## config.mk

```make
export PLATFORM = asap7
export DESIGN_NAME = mmio_uart_tx
export DESIGN_NICKNAME = d
export VERILOG_FILES = /design/src/rtl/uart_mmio_pkg.sv /design/src/rtl/sync_fifo.sv /design/src/rtl/mmio_uart_tx.sv
export SDC_FILE = /design/constraint.sdc
export NUM_CORES = 1
export LEC_CHECK = 0
export ABC_CLOCK_PERIOD_IN_PS = 570
export BUFFER_PORTS_ARGS = -buffer_cell BUFx2_ASAP7_75t_R
export CAP_MARGIN = 25
export CORE_ASPECT_RATIO = 1.75
export CORE_MARGIN = 1.2
export CORE_UTILIZATION = 45
export CORNER = WC
export DETAILED_ROUTE_END_ITERATION = 7
export GPL_TIMING_DRIVEN = 0
export PLACE_DENSITY = 0.75
export SLEW_MARGIN = 20
export SYNTH_ARGS = -nofsm -noshare
export SYNTH_HDL_FRONTEND = slang
export SYNTH_HIERARCHICAL = 1
export SYNTH_MINIMUM_KEEP_SIZE = 0
export SYNTH_SLANG_ARGS = --single-unit
export TNS_END_PERCENT = 50
```

## constraint.sdc

```tcl
# times in ps, capacitances in fF
create_clock -name clk -period 570 [get_ports clk]
set_input_delay 28.5 -clock clk [delete_from_list [all_inputs] [get_ports clk]]
set_output_delay 28.5 -clock clk [all_outputs]
set_load 10 [all_outputs]
```

## src/rtl/uart_mmio_pkg.sv

```systemverilog
// rtl/uart_mmio_pkg.sv - shared FSM states, register offsets and STATUS bit map for mmio_uart_tx
package uart_mmio_pkg;

   typedef enum logic [2:0] {
      ST_IDLE   = 3'd0,
      ST_START  = 3'd1,
      ST_DATA   = 3'd2,
      ST_PARITY = 3'd3,
      ST_STOP   = 3'd4
   } uart_state_t;

   // Register offsets from BASE_ADDR
   localparam logic [31:0] TXDATA_OFS = 32'h0;
   localparam logic [31:0] STATUS_OFS = 32'h4;

   // STATUS register bit positions
   localparam int STAT_EMPTY     = 0;
   localparam int STAT_FULL      = 1;
   localparam int STAT_BUSY      = 2;
   localparam int STAT_OVERFLOW  = 3;
   localparam int STAT_COUNT_LSB = 4;
   localparam int STAT_PARITY    = 12;

endpackage

```

## src/rtl/sync_fifo.sv

```systemverilog
// rtl/sync_fifo.sv - synchronous FIFO with occupancy count
//
// Ports:
//   clk, reset     rising-edge clock, synchronous active-high reset
//   push, din      write strobe and data; ignored while full
//   pop, dout      read strobe and head data (dout valid while !empty); ignored while empty
//   full, empty    derived from the registered count
//   count          entries held, $clog2(DEPTH)+1 bits
module sync_fifo #(
   parameter int WIDTH = 8,
   parameter int DEPTH = 8
) (
   input  logic                     clk,
   input  logic                     reset,
   input  logic                     push,
   input  logic                     pop,
   input  logic [WIDTH-1:0]         din,
   output logic [WIDTH-1:0]         dout,
   output logic                     full,
   output logic                     empty,
   output logic [$clog2(DEPTH):0]   count
);

   localparam int AW = $clog2(DEPTH);
   localparam int CW = AW + 1;

   logic [WIDTH-1:0] mem [DEPTH];
   logic [AW-1:0]    wptr;
   logic [AW-1:0]    rptr;
   logic             do_push;
   logic             do_pop;

   assign full    = (count == CW'(DEPTH));
   assign empty   = (count == '0);
   assign do_push = push && !full;
   assign do_pop  = pop && !empty;
   assign dout    = mem[rptr];

   // Pointers wrap naturally because DEPTH is a power of two.
   always_ff @(posedge clk) begin
      if (reset) begin
         wptr  <= '0;
         rptr  <= '0;
         count <= '0;
      end else begin
         if (do_push) begin
            mem[wptr] <= din;
            wptr      <= wptr + AW'(1);
         end
         if (do_pop) begin
            rptr <= rptr + AW'(1);
         end
         case ({do_push, do_pop})
            2'b10:   count <= count + CW'(1);
            2'b01:   count <= count - CW'(1);
            default: count <= count;
         endcase
      end
   end

endmodule

```

## src/rtl/mmio_uart_tx.sv

```systemverilog
// rtl/mmio_uart_tx.sv - memory-mapped UART transmitter with TX FIFO (optional parity: UART_PARITY_EN)
//
// Ports:
//   clk, reset        rising-edge clock, synchronous active-high reset
//   mem_write         store strobe, one cycle per store
//   mem_read          load strobe
//   addr, wdata       byte address and store data (wdata[7:0] used for TXDATA)
//   rdata             combinational load data, 0 unless a STATUS read hits
//   hit               combinational, addr falls in {BASE, BASE+4}
//   tx                serial line, idle high
//
// Registers: TXDATA at BASE+0 (write pushes a byte), STATUS at BASE+4
// (read: empty, full, busy, overflow, count, parity-present; write clears overflow).
// Defining UART_PARITY_EN inserts an even-parity bit between data and stop.
module mmio_uart_tx
   import uart_mmio_pkg::*;
#(
   parameter logic [31:0] BASE_ADDR    = 32'h0000_1000,
   parameter int          CLKS_PER_BIT = 16,
   parameter int          FIFO_DEPTH   = 8
) (
   input  logic        clk,
   input  logic        reset,
   input  logic        mem_write,
   input  logic        mem_read,
   input  logic [31:0] addr,
   input  logic [31:0] wdata,
   output logic [31:0] rdata,
   output logic        hit,
   output logic        tx
);

   localparam int CNTW = $clog2(FIFO_DEPTH) + 1;
   localparam int BW   = (CLKS_PER_BIT > 1) ? $clog2(CLKS_PER_BIT) : 1;

`ifdef UART_PARITY_EN
   localparam uart_state_t AFTER_DATA     = ST_PARITY;
   localparam logic        PARITY_PRESENT = 1'b1;
`else
   localparam uart_state_t AFTER_DATA     = ST_STOP;
   localparam logic        PARITY_PRESENT = 1'b0;
`endif

   // Decode
   logic txdata_wr;
   logic status_wr;
   logic status_rd;

   assign hit       = (addr[31:3] == BASE_ADDR[31:3]);
   assign txdata_wr = mem_write && (addr == BASE_ADDR + TXDATA_OFS);
   assign status_wr = mem_write && (addr == BASE_ADDR + STATUS_OFS);
   assign status_rd = mem_read && hit && addr[2];

   logic unused_wdata;
   assign unused_wdata = ^wdata[31:8];

   // TX FIFO
   logic            fifo_pop;
   logic [7:0]      fifo_dout;
   logic            fifo_full;
   logic            fifo_empty;
   logic [CNTW-1:0] fifo_count;

   sync_fifo #(
      .WIDTH (8),
      .DEPTH (FIFO_DEPTH)
   ) u_fifo (
      .clk   (clk),
      .reset (reset),
      .push  (txdata_wr),
      .pop   (fifo_pop),
      .din   (wdata[7:0]),
      .dout  (fifo_dout),
      .full  (fifo_full),
      .empty (fifo_empty),
      .count (fifo_count)
   );

   // Sticky overflow. fifo_full is the registered flag, so a store that meets
   // a full FIFO is dropped even if the FSM pops on the same edge; a set on
   // the same edge as a clearing STATUS write takes priority.
   logic overflow;

   always_ff @(posedge clk) begin
      if (reset) begin
         overflow <= 1'b0;
      end else if (txdata_wr && fifo_full) begin
         overflow <= 1'b1;
      end else if (status_wr) begin
         overflow <= 1'b0;
      end
   end

   // Transmit FSM
   uart_state_t   state, state_n;
   logic [BW-1:0] baud_cnt, baud_n;
   logic [2:0]    bit_idx, idx_n;
   logic [7:0]    shift, shift_n;
   logic          bit_done;
`ifdef UART_PARITY_EN
   logic          parity_bit, parity_n;
`endif

   assign bit_done = (baud_cnt == BW'(CLKS_PER_BIT - 1));

   always_ff @(posedge clk) begin
      if (reset) begin
         state    <= ST_IDLE;
         baud_cnt <= '0;
         bit_idx  <= '0;
         shift    <= '0;
`ifdef UART_PARITY_EN
         parity_bit <= 1'b0;
`endif
      end else begin
         state    <= state_n;
         baud_cnt <= baud_n;
         bit_idx  <= idx_n;
         shift    <= shift_n;
`ifdef UART_PARITY_EN
         parity_bit <= parity_n;
`endif
      end
   end

   always_comb begin
      state_n  = state;
      baud_n   = baud_cnt;
      idx_n    = bit_idx;
      shift_n  = shift;
      fifo_pop = 1'b0;
      tx       = 1'b1;
`ifdef UART_PARITY_EN
      parity_n = parity_bit;
`endif
      if (state != ST_IDLE) begin
         baud_n = bit_done ? '0 : baud_cnt + BW'(1);
      end
      unique case (state)
         ST_IDLE: begin
            if (!fifo_empty) begin
               fifo_pop = 1'b1;
               shift_n  = fifo_dout;
               baud_n   = '0;
               idx_n    = '0;
               state_n  = ST_START;
`ifdef UART_PARITY_EN
               // Data shifts out of the register, so capture parity at pop time.
               parity_n = ^fifo_dout;
`endif
            end
         end
         ST_START: begin
            tx = 1'b0;
            if (bit_done) begin
               state_n = ST_DATA;
               idx_n   = '0;
            end
         end
         ST_DATA: begin
            tx = shift[0];
            if (bit_done) begin
               shift_n = {1'b0, shift[7:1]};
               idx_n   = bit_idx + 3'd1;
               if (bit_idx == 3'd7) begin
                  state_n = AFTER_DATA;
               end
            end
         end
`ifdef UART_PARITY_EN
         ST_PARITY: begin
            tx = parity_bit;
            if (bit_done) begin
               state_n = ST_STOP;
            end
         end
`endif
         ST_STOP: begin
            tx = 1'b1;
            if (bit_done) begin
               state_n = ST_IDLE;
            end
         end
         default: begin
            state_n = ST_IDLE;
         end
      endcase
   end

   // STATUS read mux
   logic [31:0] status;

   always_comb begin
      status                          = '0;
      status[STAT_EMPTY]              = fifo_empty;
      status[STAT_FULL]               = fifo_full;
      status[STAT_BUSY]               = (state != ST_IDLE);
      status[STAT_OVERFLOW]           = overflow;
      status[STAT_COUNT_LSB +: 8]     = 8'(fifo_count);
      status[STAT_PARITY]             = PARITY_PRESENT;
   end

   assign rdata = status_rd ? status : 32'h0;

endmodule
```

======== After elaboration in Yosys (flattened, before gate mapping) ========
Memories as Yosys holds them, arrays and structs flattened. A register that Yosys moved wholly into a read port is not among the register bits.
Index checks and enable logic that the tools add are counted.
word-level totals
  memories kept ........................... 1
  word-level logic and storage cells ...... 78
  output and inout bits ................... 34
  memory bits (writable) .................. 64
  bits of input ports ..................... 68
  register bits ........................... 29
memory list
  name        words  bits a word  read ports  clocked after Yosys merged registers in  write ports  line             text
  u_fifo.mem  8      8            1           1                                        1            sync_fifo.sv:27  logic [WIDTH-1:0] mem [DEPTH];
cells by class
  reductions and logical operators ........ 19
  mux-type cells .......................... 28
  $add $sub $neg .......................... 6
  eq/ne operators ......................... 16
operators with widths
  operator                                                number
  equality test 32 x 13 -> 1 bit (second input constant)  2
  equality test 29 x 10 -> 1 bit (second input constant)  1
  two-way mux 3 bit                                       9
  two-way mux 8 bit                                       3
  two-way mux 4 bit                                       4
  case mux 8 bit (2 select lines)                         1
  case mux 3 bit (4 select lines)                         1
  != test 2 bit (second input constant)                   5
  adder 3 x 1 -> 3 bit (second input constant)            3
  case mux 3 bit (3 select lines)                         1
  adder 4 x 1 -> 4 bit (second input constant)            2
  equality test 4 bit (second input constant)             2
  case mux 4 bit (2 select lines)                         1
  logical AND 1 bit                                       7
  two-way mux 1 bit                                       7
  equality test 3 bit (second input constant)             2
  nonzero test 2 bit                                      3
  nonzero test 3 bit                                      2
  AND reduction 5 bit                                     1
  zero test 4 bit                                         1
  AND reduction 4 bit                                     1
  subtractor 4 x 1 -> 4 bit (second input constant)       1
  equality test 3 x 1 -> 1 bit (second input constant)    1
  equality test 3 x 2 -> 1 bit (second input constant)    1
  other kinds (6)                                         7

======== Depth between registers and ports, before layout ========
Gate-level depths: netlist of run 1.
  depth in word-level cells ............... 6
  gate-level depth with buffers ........... 12
  gate-level depth less buffers ........... 12

======== Modules after synthesis ========
The synthesis of run 1 kept the hierarchy.
modules (own cells, without submodules)
  module        seq. area each (um2)  area each (um2)  times used  cells an instance
  sync_fifo     22.453                54.194           1           410
  mmio_uart_tx  5.540                 21.593           1           190

======== Worst setup path before layout of run 1 ========
OpenSTA, ideal clock, no wires.
  kind .................................... input to register
  start point ............................. input addr[7]
  end point ............................... memory u_fifo.mem[6][5]
  data required time ...................... 541.8 ps
  stages .................................. 12
  library setup time ...................... 28.2 ps
  arrival ................................. 575.5 ps
  path slack .............................. -33.7 ps
  buffers on the path ..................... 3
  path through ............................ OR4x1 > OR5x1 > NOR3x2 > AND4x1 > INVx1 > AO21x1 > BUFx6f > OR5x1 > BUFx6f > BUFx12f > NAND2x1 > OA21x2
on the way
  cells in the longest elaborated chain, start to end .. 6
ends and longest elaborated chain
  what                                     line                text
  start: declaration                       mmio_uart_tx.sv:26  input logic [31:0] addr,
  equality test 32 x 13 -> 1 bit           mmio_uart_tx.sv:50  assign txdata_wr = mem_write && (addr == BASE_ADDR + TXDATA_OFS);
  logical AND 1 bit                        mmio_uart_tx.sv:50
  via txdata_wr                            mmio_uart_tx.sv:45  logic txdata_wr;
  logical AND 1 bit                        sync_fifo.sv:35     assign do_push = push && !full;
  two-way mux 1 bit                        sync_fifo.sv:46     if (do_push) begin
  two-way mux 1 bit                        sync_fifo.sv:41     if (reset) begin
  two-way mux 1 bit (not written as such)  sync_fifo.sv:47     mem[wptr] <= din;
  end: declaration                         sync_fifo.sv:27
The timed path passes the listed nets, and every way through them passes these cells.

======== Worst setup path in the final report of run 1 ========
  start point ............................. register u_fifo.count[2]
  end point ............................... register u_fifo.count[2]
on the way
  cells in the longest elaborated chain, start to end .. 6
  elaborated cells on any way between the ends .. 14
  those cells by class .................... add/sub: 2; eq/ne: 3; mux: 3; reduce/logical: 6
ends and longest elaborated chain
  what                                                                          line                 text
  start: declaration                                                            sync_fifo.sv:21      output logic [$clog2(DEPTH):0] count
  start signal: assignment                                                      sync_fifo.sv:54      2'b10: count <= count + CW'(1);
  start signal: assignment                                                      sync_fifo.sv:55      2'b01: count <= count - CW'(1);
  start signal: assignment                                                      sync_fifo.sv:56      default: count <= count;
  zero test 4 bit (*)                                                           sync_fifo.sv:34      assign empty = (count == '0);
  via fifo_empty                                                                mmio_uart_tx.sv:61   logic fifo_empty;
  two-way mux 1 bit (*)                                                         mmio_uart_tx.sv:141  if (!fifo_empty) begin
  two-way mux 1 bit (*)                                                         mmio_uart_tx.sv:139  unique case (state)
  via fifo_pop                                                                  mmio_uart_tx.sv:58   logic fifo_pop;
  logical AND 1 bit (*)                                                         sync_fifo.sv:36      assign do_pop = pop && !empty;
  equality test 2 x 1 -> 1 bit / equality test 2 bit (equally long branches)    sync_fifo.sv:53      case ({do_push, do_pop})
  case mux 4 bit (2 select lines) / nonzero test 2 bit (equally long branches)  n/a
Mark *: on every way through the listed nets, which the timed path passes. The rest lies on a longest branch.
A chain may end at the register's enable or synchronous reset.

==> results of run 1 <==
## metal layers
layer / part of all wire [%] / wire length (um)
M2: 37 / 553
M5: 2.5 / 37
M3: 55 / 826
M6: 0 / 0
M4: 6.1 / 92
M7: 0 / 0
## power by group through the flow
stage          logic [uW]  registers [uW]  clock network (uW)
2_1_floorplan        12.9             162                   0
3_3_place_gp         19.2             162                   0
3_5_place_dp         19.3             162                   0
4_1_cts              20.4             156                 108
5_1_grt              21.2             156                 112
6_report             20.5             156                 108
## cells in the mapped netlist, types with 5 or more instances
cell type and instances:
OR5x1 9, DFFHQNx1 96, OAI21x1 21, BUFx12f 6, AND2x4 8, OA21x2 61, NOR2x1 24, AND2x2 8
INVx1 54, XNOR2x2 5, OR3x1 16, BUFx3 13, AND4x1 5, OR4x1 9, NAND2x1 100, AND3x1 13
BUFx6f 9, BUFx2 42, OR2x2 11, OA211x2 33, AO21x1 33, AOI21x1 7
## repair_timing
item,CTS,global route
endpoints found under the setup margin,2,2
endpoints found under the hold margin,66,0
setup buffers,4,1
hold buffers,12,0
gates resized for setup,2,1
gates cloned,0,0
pin swaps,0,1
## stage by stage
stage | instances | setup WS (ps) | total power, uW | util, % | cell area [um^2]
after global placement | 802 | -27.4 | 182 | 51.1 | 84.5
after CTS | 834 | 10.1 | 284 | 53.2 | 87.9
after floorplan | 623 | -20.0 | 175 | - | 76.9
final | 835 | 26.0 | 284 | 53.2 | 88.0
after detailed placement | 802 | -31.1 | 182 | 51.1 | 84.5
after global routing | 835 | 1.19 | 289 | 53.2 | 88.0
## cells in the final DEF, fill, tap and decap left out, types with 7 or more instances in the layout
| cell type | synthesis | routed |
|---|---|---|
| OR3x1 | 16 | 16 |
| AND2x4 | 8 | 8 |
| AO21x1 | 33 | 33 |
| AND3x1 | 13 | 13 |
| BUFx6f | 9 | 9 |
| OA211x2 | 33 | 33 |
| TIELOx1 | 1 | 24 |
| AOI21x1 | 7 | 7 |
| NAND2x1 | 100 | 97 |
| NOR2x1 | 24 | 23 |
| OAI21x1 | 21 | 21 |
| BUFx2 | 42 | 111 |
| OR4x1 | 9 | 9 |
| OA21x2 | 61 | 61 |
| OR5x1 | 9 | 9 |
| INVx1 | 54 | 53 |
| AND2x2 | 8 | 8 |
| DFFHQNx1 | 96 | 96 |
| BUFx3 | 13 | 14 |
| OR2x2 | 11 | 11 |
| BUFx4 | 0 | 9 |
## flip-flops by register name, indices dropped and copies added (netlist names), named ones only
signal / count
overflow: 1
bit_idx: 3
state: 3
shift: 8
u_fifo/count: 4
u_fifo/wptr: 3
baud_cnt: 4
u_fifo/rptr: 3
u_fifo/mem: 64
## cell type report
cell class	instances	area, um^2
repair buffers	70	5.10
flip-flops and latches	96	28.0
clock buffers	13	1.88
fillers	862	77.3
clock inverters	3	0.321
tie cells	24	1.05
plain buffers	70	7.10
inverters	56	2.49
well taps	126	3.67
multi-input cells	377	38.4
## worst paths after layout
path	startpoint	endpoint	cells after the start
worst max-delay path	u_fifo/count[2]	u_fifo/count[2]	12
worst min-delay path	wdata[5]	u_fifo/mem[4][5]	3
worst max register to register	u_fifo/count[2]	u_fifo/count[2]	12
worst min register to register	u_fifo/mem[5][4]	u_fifo/mem[5][4]	2
## cell families (layout without fill, tap and decap cells)
family,after synthesis,count (layout),share of synthesized area [%]
AOI/OAI and AO/OA,158,158,22.0
adders and majority gates,1,1,0.269
xor gates and xnor gates,6,6,1.27
other,1,24,0.0577
buffers and inverters,126,212,12.6
DFF,96,96,36.9
and+or+nand+nor,212,212,26.9
## worst max-delay path, cell delays in order (launching register included)
cell      delay [ps]
DFFHQNx1          92
AND4x2            55
BUFx3             30
BUFx3             43
NOR2x2            34
INVx1             30
OR2x2             47
NOR2x1            27
FAx1              45
INVx1             22
AND3x1            32
OR3x1             49
AOI21x1           19
==> flow_summary_export.csv, run 1 <==
group,metric,value,unit
timing,finalCritPeriodShare,95.4,%
timing,final-hold-violation-count,0,
global_routing,grt_overflow_total,0,
floorplan,die_h,19.6,um
critical_path,data_arrival_time_of_the_critical_path,624,ps
critical_path,worstSetupEndpointType,"flip-flop",
critical_path,timing_worst_setup_path_type,"reg2reg",
synthesis,yosys.cell_types.count,36,
synthesis,ys_async_sr_fraction,0,%
timing,slew_headroom,68.1,%
timing,worst_hold_slack,6.94,ps
detailed_routing,detail_route.first_pass.iterations,4,
run,maxcap_viol_count,0,
timing,achievable_freq,1840,MHz
detailed_routing,postRouteWirelength,1.51,mm
cts,htree_num_levels,3,
global_routing,via_count_of_the_first_global_routing_pass,5054,
synthesis,synth.avg_cell_area,0.126,um^2
power_and_ir_drop,power_switching_share,24.0,%
timing,rsz0062_at_grt,"no",
cts,clock_buffer_depth,2,
min_path,min_path_type,"in2reg",
timing,timing.final.setup_violations,0,
synthesis,synth.yosys.seq_area_share,36.9,%
placement,final_hpwl_from_detailed_placement,1.16,mm
power_and_ir_drop,intPower,214,uW
finish,final_net_count,773,
detailed_routing,post_drt_wl_per_cell,1.81,um
floorplan,effective_utilization_at_floorplan,45.8,%
timing,timing.setup.tns,0,ps
cts,clk-insertion-delay-late,97,ps
timing,finalWorstPathRequiredPeriod,544,ps
cts,numClockSinks,96,
power_and_ir_drop,power_per_cell_area,3220,mW/mm^2
synthesis,yosys_warnings,33,
global_routing,grt_max_degree,17,
timing,count_of_pins_over_their_slew_limit,0,
status,status,"complete, no violations",
finish,diodes,0,
floorplan,floorplan.rows,63,
global_routing,grt_m3_usage,17.5,%
timing,tightestPinTransition,102,ps
cts,ctsRootBufferMaster,"BUFx4",
detailed_routing,via_per_inst,6.35,
global_routing,overall_global_routing_resource_usage,7.60,%
detailed_routing,antenna_left,0,
detailed_routing,detail_route.iter0.violations,88,
global_routing,grt-busiest-layer,"M3",
placement,place_congestion,0.543,
floorplan,floorplan.io_pins,102,
global_routing,grt_pass1_wl,2.40,mm
detailed_routing,vias,5301,
global_routing,gr-usage-m4,1.59,%
critical_path,critical_path.startpoint_type,"flip-flop",
floorplan,die_width,12.2,um
synthesis,post_synth_instance_area,75.8,um^2
cts,clk_pin_slew_worst_paths,46,ps
cts,cts_inserted_buffers,9,
power_and_ir_drop,switching_power,68.1,uW
finish,areaGrowthSynthToFinish,16.2,%
synthesis,yosys_register_bits,96,
placement,port_buffers,53,
floorplan,floorplan.die_area,239,um^2
power_and_ir_drop,combinationalPowerShare,7.2,%
global_routing,grtUsagem2,15.3,%
floorplan,core,165,um^2
synthesis,yosysTopAreaCellShare,36.9,%
synthesis,syn-instance-count,600,
finish,drive_above_1_share,42.2,%
timing,timing.clock.skew,7.37,ps
synthesis,synth_top_flop_cell,"DFFHQNx1",
critical_path,worst-path-max-fanout,8,
power_and_ir_drop,leak_pwr,1.32,uW
synthesis,synth_top_cells_by_area,"DFFHQNx1, NAND2x1, OA21x2",
power_and_ir_drop,seq_power_share,54.8,%
power_and_ir_drop,irDropWorstVdd,0.00143,V
power_and_ir_drop,p_clk_share,38.0,%
critical_path,worst_reg2reg_setup_slack,26,ps
detailed_routing,residual_drc_count,0,
critical_path,endpoint_required_time_on_the_critical_path,650,ps
synthesis,yosys.area.top_type,"DFFHQNx1",
cts,cts_tree,"done",
No activity file was read; power rests on OpenSTA's default activity.
==> run 2: changes to the inputs <==
--- a/config.mk
+++ b/config.mk
@@ -7,14 +7,14 @@
 export LEC_CHECK = 0
 export ABC_CLOCK_PERIOD_IN_PS = 570
 export BUFFER_PORTS_ARGS = -buffer_cell BUFx2_ASAP7_75t_R
-export CAP_MARGIN = 25
+export CAP_MARGIN = 0
 export CORE_ASPECT_RATIO = 1.75
 export CORE_MARGIN = 1.2
-export CORE_UTILIZATION = 45
+export CORE_UTILIZATION = 52
 export CORNER = WC
 export DETAILED_ROUTE_END_ITERATION = 7
 export GPL_TIMING_DRIVEN = 0
-export PLACE_DENSITY = 0.75
+export PLACE_DENSITY = 0.84
 export SLEW_MARGIN = 20
 export SYNTH_ARGS = -nofsm -noshare
 export SYNTH_HDL_FRONTEND = slang
==> run 2 against run 1 <==
Effect of this change: utilization grew 8.6 points; first-iteration DRC count increased by 35%; worst setup slack better by 0.26 ps; sequential share of layout area is essentially flat; maximum frequency barely moved; global-route usage rose by 1.0 points; critical path depth stayed put; design area fell by 0.13%; final cell count fell by 1.1%; largest cell class unchanged; highest routed layer unchanged.
==> flow_summary_export.csv, run 2 (synthesis results as in run 1) <==
group,metric,value,unit
power_and_ir_drop,seq_power_share,55.6,%
placement,place_congestion,0.528,
floorplan,die_width,11.5,um
critical_path,path_delay_family,"simple AND/OR/NAND/NOR gates",
global_routing,grt_max_degree,18,
finish,areaGrowthSynthToFinish,16.0,%
finish,diodes,0,
timing,count_of_pins_over_their_slew_limit,0,
timing,rsz0062_at_grt,"no",
detailed_routing,antenna_left,0,
critical_path,endpoint_required_time_on_the_critical_path,650,ps
cts,cts_inserted_buffers,9,
power_and_ir_drop,power_per_cell_area,3180,mW/mm^2
floorplan,floorplan.io_pins,102,
min_path,min_path_type,"in2reg",
finish,registers.top_by_ff_count,"u_fifo/mem",
timing,slew_headroom,67.0,%
critical_path,worst-path-max-fanout,8,
detailed_routing,detail_route.iter0.violations,119,
timing,achievable_freq,1840,MHz
timing,final-hold-violation-count,0,
critical_path,worstPathBufferInverterCount,4,
finish,drive_above_1_share,42.3,%
cts,clock_buffer_depth,2,
critical_path,timing_worst_setup_path_type,"reg2reg",
critical_path,cell_chain_of_the_critical_path,"AND4x2, BUFx3, BUFx3, NOR2x2, INVx1, OR2x2, NOR2x1, FAx1, INVx1, AND3x1, OR3x1, AOI21x1",
timing,finalWorstPathRequiredPeriod,544,ps
detailed_routing,vias,5237,
global_routing,grt_pass1_wl,2.41,mm
finish,biggestRegsByFlops,"u_fifo/mem x64, shift x8",
detailed_routing,residual_drc_count,0,
global_routing,overall_global_routing_resource_usage,8.62,%
power_and_ir_drop,intPower,208,uW
timing,worst_slack,26.2,ps
status,status,"complete, no violations",
floorplan,core,142,um^2
placement,dpl.cell_count,792,
floorplan,floorplan.die_area,212,um^2
detailed_routing,post_drt_wl_per_cell,1.80,um
cts,cts_tree,"done",
detailed_routing,postRouteWirelength,1.49,mm
critical_path,max_stage_delay,93,ps
finish,post_layout_nonfiller_instances,826,
placement,final_hpwl_from_detailed_placement,1.15,mm
timing,finalCritPeriodShare,95.4,%
timing,tightestPinTransition,106,ps
critical_path,data_arrival_time_of_the_critical_path,624,ps
power_and_ir_drop,power_switching_share,25.2,%
finish,fillers,727,
critical_path,timing.critical_path.slowest_stage_cell,"DFFHQNx1",
timing,timing.clock.skew,7.53,ps
cts,ctsRootBufferMaster,"BUFx4",
critical_path,worstSetupEndpointType,"flip-flop",
floorplan,floorplan.rows,58,
finish,final_net_count,774,
power_and_ir_drop,p_clk_share,37.1,%
finish,layout.cells.most_common_list,"BUFx2, NAND2x1, DFFHQNx1, OA21x2, INVx1",
floorplan,effective_utilization_at_floorplan,53.3,%
finish,largest_register_ffs,64,
detailed_routing,via_per_inst,6.34,
power_and_ir_drop,switching_power,70.4,uW
power_and_ir_drop,irDropWorstVdd,0.00122,V
finish,multi_input_comb_area,38.4,um^2
critical_path,worst_reg2reg_setup_slack,26,ps
finish,most_frequent_standard_cell_in_the_layout_excluding_fill_and_tap_cells,"BUFx2",
cts,clk-insertion-delay-late,98,ps
global_routing,grt_overflow_total,0,
detailed_routing,detail_route.first_pass.iterations,4,
timing,timing.final.setup_violations,0,
global_routing,via_count_of_the_first_global_routing_pass,5214,
cts,numClockSinks,96,
cts,clk_pin_slew_worst_paths,47,ps
cts,htree_num_levels,3,
power_and_ir_drop,leak_pwr,1.32,uW
critical_path,critical_path.startpoint_type,"flip-flop",
floorplan,die_h,18.4,um
finish,layout.area.seq,28.0,um^2
run,maxcap_viol_count,0,
power_and_ir_drop,combinationalPowerShare,7.4,%
placement,port_buffers,53,
placement,setup_slack_after_placement,-34.8,ps
[run 2: changes by cell type in the layout (fill, tap and decap cells not counted)]
cell,previous run,this run
BUFx2,111,112
INVx3,0,1
BUFx10,2,1
BUFx4f,1,0
CKINVDCx6p67,0,1
[run 2: worst register-to-register path: stages (launching register included)]
cell      delay (ps)
DFFHQNx1          93
AND4x2            56
BUFx3             31
BUFx3             43
NOR2x2            35
INVx1             31
OR2x2             47
NOR2x1            26
FAx1              45
INVx1             22
AND3x1            32
OR3x1             49
AOI21x1           19
[run 2: cell type report]
| cell class | count | area share (%) |
|---|---|---|
| clock inverters | 5 | 0.846 |
| well taps | 116 | 3.85 |
| plain buffers | 70 | 8.08 |
| inverters | 56 | 2.84 |
| repair buffers | 71 | 5.89 |
| clock buffers | 11 | 1.77 |
| flip-flops and latches | 96 | 31.8 |
| multi-input cells | 377 | 43.7 |
| tie cells | 24 | 1.19 |
[run 2: through the flow]
step	TNS [ps]	total power [uW]	hold WS (ps)	area, um^2	utilization, %
global route	0	286	0.786	87.9	61.9
CTS	0	280	2.51	87.8	61.8
detailed placement	-424	182	70.6	84.2	59.2
finish	0	280	5.21	87.9	61.9
floorplan	-238	175	19.8	76.9	-
global placement	-342	182	67.0	84.2	59.2
[run 2: power groups by stage]
stage / combinational (uW) / clock (uW) / sequential [uW]
after detailed placement: 19.3 / 0 / 162
after CTS: 20.4 / 104 / 156
after global placement: 19.2 / 0 / 162
after floorplan: 12.9 / 0 / 162
after global routing: 21.3 / 109 / 156
final: 20.6 / 104 / 156
[run 2: worst paths after layout]
kind,start,to,cells after the start
setup / recovery,u_fifo/count[2],u_fifo/count[2],12
setup reg to reg,u_fifo/count[2],u_fifo/count[2],12
hold / removal,wdata[6],u_fifo/mem[6][6],3
hold reg to reg,u_fifo/mem[5][1],u_fifo/mem[5][1],2
[run 2: what timing repair did]
item / CTS / global route
hold buffers: 12 / 1
pin swaps: 0 / 1
hold endpoints to repair: 66 / 1
gates resized for setup: 2 / 1
cloned: 0 / 0
setup buffers: 4 / 1
setup endpoints to repair: 2 / 2
[run 2: layer usage]
metal / up-vias / part of all wire (%) / routed length, um / GRT usage [%]
M7: - / 0 / 0 / 0
M3: 232 / 58 / 856 / 20.9
M6: 0 / 0 / 0 / 0
M4: 37 / 5.6 / 83 / 1.98
M5: 0 / 2.0 / 30 / 2.04
M1: 2156 / - / - / -
M2: 2812 / 35 / 515 / 16.2
==> run 3: changes to the inputs <==
--- a/config.mk
+++ b/config.mk
@@ -15,6 +15,7 @@
 export DETAILED_ROUTE_END_ITERATION = 7
 export GPL_TIMING_DRIVEN = 0
 export PLACE_DENSITY = 0.84
+export RECOVER_POWER = 100
 export SLEW_MARGIN = 20
 export SYNTH_ARGS = -nofsm -noshare
 export SYNTH_HDL_FRONTEND = slang
==> run 3 against run 2 <==
Effect of this change: die area did not move; first-iteration DRC count is 7.6% higher; sequential share of layout area is 0.86 points higher; register-to-register slack hardly changed; highest routed layer unchanged.
==> flow_summary_export.csv, run 3 (synthesis results as in run 1) <==
group,metric,value,unit
global_routing,grt_overflow_total,0,
critical_path,worst-path-max-fanout,10,
timing,finalCritPeriodShare,97.3,%
global_routing,overall_global_routing_resource_usage,8.62,%
critical_path,data_arrival_time_of_the_critical_path,632,ps
detailed_routing,route.m3.wl,859,um
finish,post_layout_nonfiller_instances,826,
finish,registers.top_by_ff_count,"u_fifo/mem",
finish,post-route-util,60.3,%
detailed_routing,postRouteWirelength,1.49,mm
detailed_routing,m2Wirelength,514,um
timing,timing.clock.skew,7.58,ps
power_and_ir_drop,total_power,280,uW
cts,ctsRootBufferMaster,"BUFx4",
floorplan,floorplan.rows,58,
floorplan,floorplan.io_pins,102,
critical_path,worst_reg2reg_setup_slack,26,ps
critical_path,endpoint_required_time_on_the_critical_path,647,ps
placement,final_hpwl_from_detailed_placement,1.15,mm
timing,count_of_pins_over_their_slew_limit,0,
floorplan,core,142,um^2
global_routing,grt_max_degree,18,
cts,numClockSinks,96,
critical_path,crit_end,"u_fifo/mem[2][6]",
detailed_routing,antenna_left,0,
cts,cts_inserted_buffers,9,
run,maxcap_viol_count,0,
finish,fillers,760,
critical_path,r2r-start,"u_fifo/count[2]",
floorplan,die_h,18.4,um
critical_path,r2r-end,"u_fifo/count[2]",
timing,rsz0062_at_grt,"no",
finish,layout.cells.most_common_list,"BUFx2, NAND2x1, DFFHQNx1, OA21x2, INVx1",
critical_path,rr_worst_depth,12,
finish,final_net_count,774,
finish,drive_above_1_share,41.4,%
critical_path,critical_path.startpoint_type,"input pin",
finish,biggestRegsByFlops,"u_fifo/mem x64, shift x8",
timing,final-hold-violation-count,0,
global_routing,via_count_of_the_first_global_routing_pass,5214,
placement,place_congestion,0.528,
timing,finalWorstPathRequiredPeriod,555,ps
cts,cts_tree,"done",
cts,htree_num_levels,3,
timing,tightestPinTransition,147,ps
floorplan,floorplan.die_area,212,um^2
detailed_routing,m4_length,84,um
placement,dpl.cell_count,792,
detailed_routing,top_signal_layer_used,"M5",
finish,areaGrowthSynthToFinish,13.0,%
critical_path,worstSetupEndpointType,"flip-flop",
power_and_ir_drop,power_per_cell_area,3270,mW/mm^2
min_path,min_path_type,"in2reg",
power_and_ir_drop,irDropWorstVdd,0.00123,V
critical_path,timing_worst_setup_path_type,"in2reg",
detailed_routing,post_drt_wl_per_cell,1.80,um
finish,most_frequent_standard_cell_in_the_layout_excluding_fill_and_tap_cells,"BUFx2",
finish,largest_register_ffs,64,
power_and_ir_drop,leak_pwr,1.24,uW
detailed_routing,detail_route.iter0.violations,128,
timing,timing.final.setup_violations,0,
status,status,"complete, no violations",
floorplan,die_width,11.5,um
finish,diodes,0,
cts,clk_pin_slew_worst_paths,47,ps
floorplan,effective_utilization_at_floorplan,53.3,%
detailed_routing,detail_route.first_pass.iterations,4,
cts,clk-insertion-delay-late,99,ps
timing,slew_headroom,54.2,%
detailed_routing,via_per_inst,6.37,
cts,clock_buffer_depth,2,
critical_path,worstSetupStartpoint,"addr[7]",
placement,port_buffers,53,
detailed_routing,residual_drc_count,0,
global_routing,grt_pass1_wl,2.41,mm
detailed_routing,vias,5259,
timing,achievable_freq,1800,MHz
placement,setup_slack_after_placement,-34.8,ps
timing,worst_slack,15.3,ps
run 3: cell count changes in the layout (fill, tap and decap cells not counted):
cell	before	now
INVx1	53	54
BUFx2	112	136
AND3x1	13	15
BUFx3	14	4
NAND2x1	97	98
AND5x1	0	2
AND3x2	1	0
NAND2x2	4	3
AND5x2	2	0
BUFx12f	6	1
AND3x4	1	0
BUFx6f	9	0
INVx2	3	2
run 3: repair_timing:
action                                  in CTS  in global routing
hold buffers                                12                  1
hold endpoints to repair                    66                  1
setup buffers                                4                  1
pin swaps                                    0                  1
gates resized for setup                      2                  1
endpoints found under the setup margin       2                  2
run 3: area by class of cell:
cell class | count | area [um^2] | area share (%)
multi-input cells | 377 | 37.9 | 44.2
flip-flops and latches | 96 | 28.0 | 32.7
plain buffers | 70 | 5.35 | 6.25
repair buffers | 71 | 5.18 | 6.05
well taps | 116 | 3.38 | 3.95
inverters | 56 | 2.48 | 2.90
clock buffers | 11 | 1.56 | 1.82
tie cells | 24 | 1.05 | 1.23
clock inverters | 5 | 0.744 | 0.869
run 3: metal layers:
metal  track usage [%]  vias up
M1                   -     2156
M2                16.2     2835
M3                20.9      229
M4                1.98       39
M5                2.04        0
M6                   0        0
M7                   0        -
run 3: power by group:
| group | internal [uW] | switching [uW] | total [uW] |
|---|---|---|---|
| Clock | 46.8 | 57.1 | 104 |
| Combinational | 6.17 | 13.4 | 20.5 |
| Sequential | 155 | 0.000000113 | 156 |
run 3: worst min path at each step:
stage	startpoint	to	slack, ps	cells after the start
2_1_floorplan	reset	u_fifo/count[2]	20	1
3_3_place_gp	reset	u_fifo/count[2]	67	2
3_5_place_dp	reset	u_fifo/count[2]	71	2
4_1_cts	wdata[5]	u_fifo/mem[4][5]	3	3
5_1_grt	wdata[6]	u_fifo/mem[6][6]	0.8	3
6_report	wdata[4]	u_fifo/mem[4][4]	5	3
run 3: worst max-delay path: stages:
cell	delay, ps
BUFx2	24
OR4x1	60
OR5x1	78
NOR3x2	31
AND4x1	50
INVx1	23
AO21x1	37
BUFx2	44
OR5x1	78
BUFx2	52
BUFx2	61
NAND2x1	25
OA21x2	34
run 3: metrics by stage:
step                      setup TNS [ps]  instance area [um^2]  hold slack [ps]
after floorplan                     -238                  76.9             19.8
after global placement              -342                  84.2             67.0
after detailed placement            -424                  84.2             70.6
after CTS                              0                  87.8             2.51
after global routing                   0                  85.6            0.792
final                                  0                  85.6             5.17
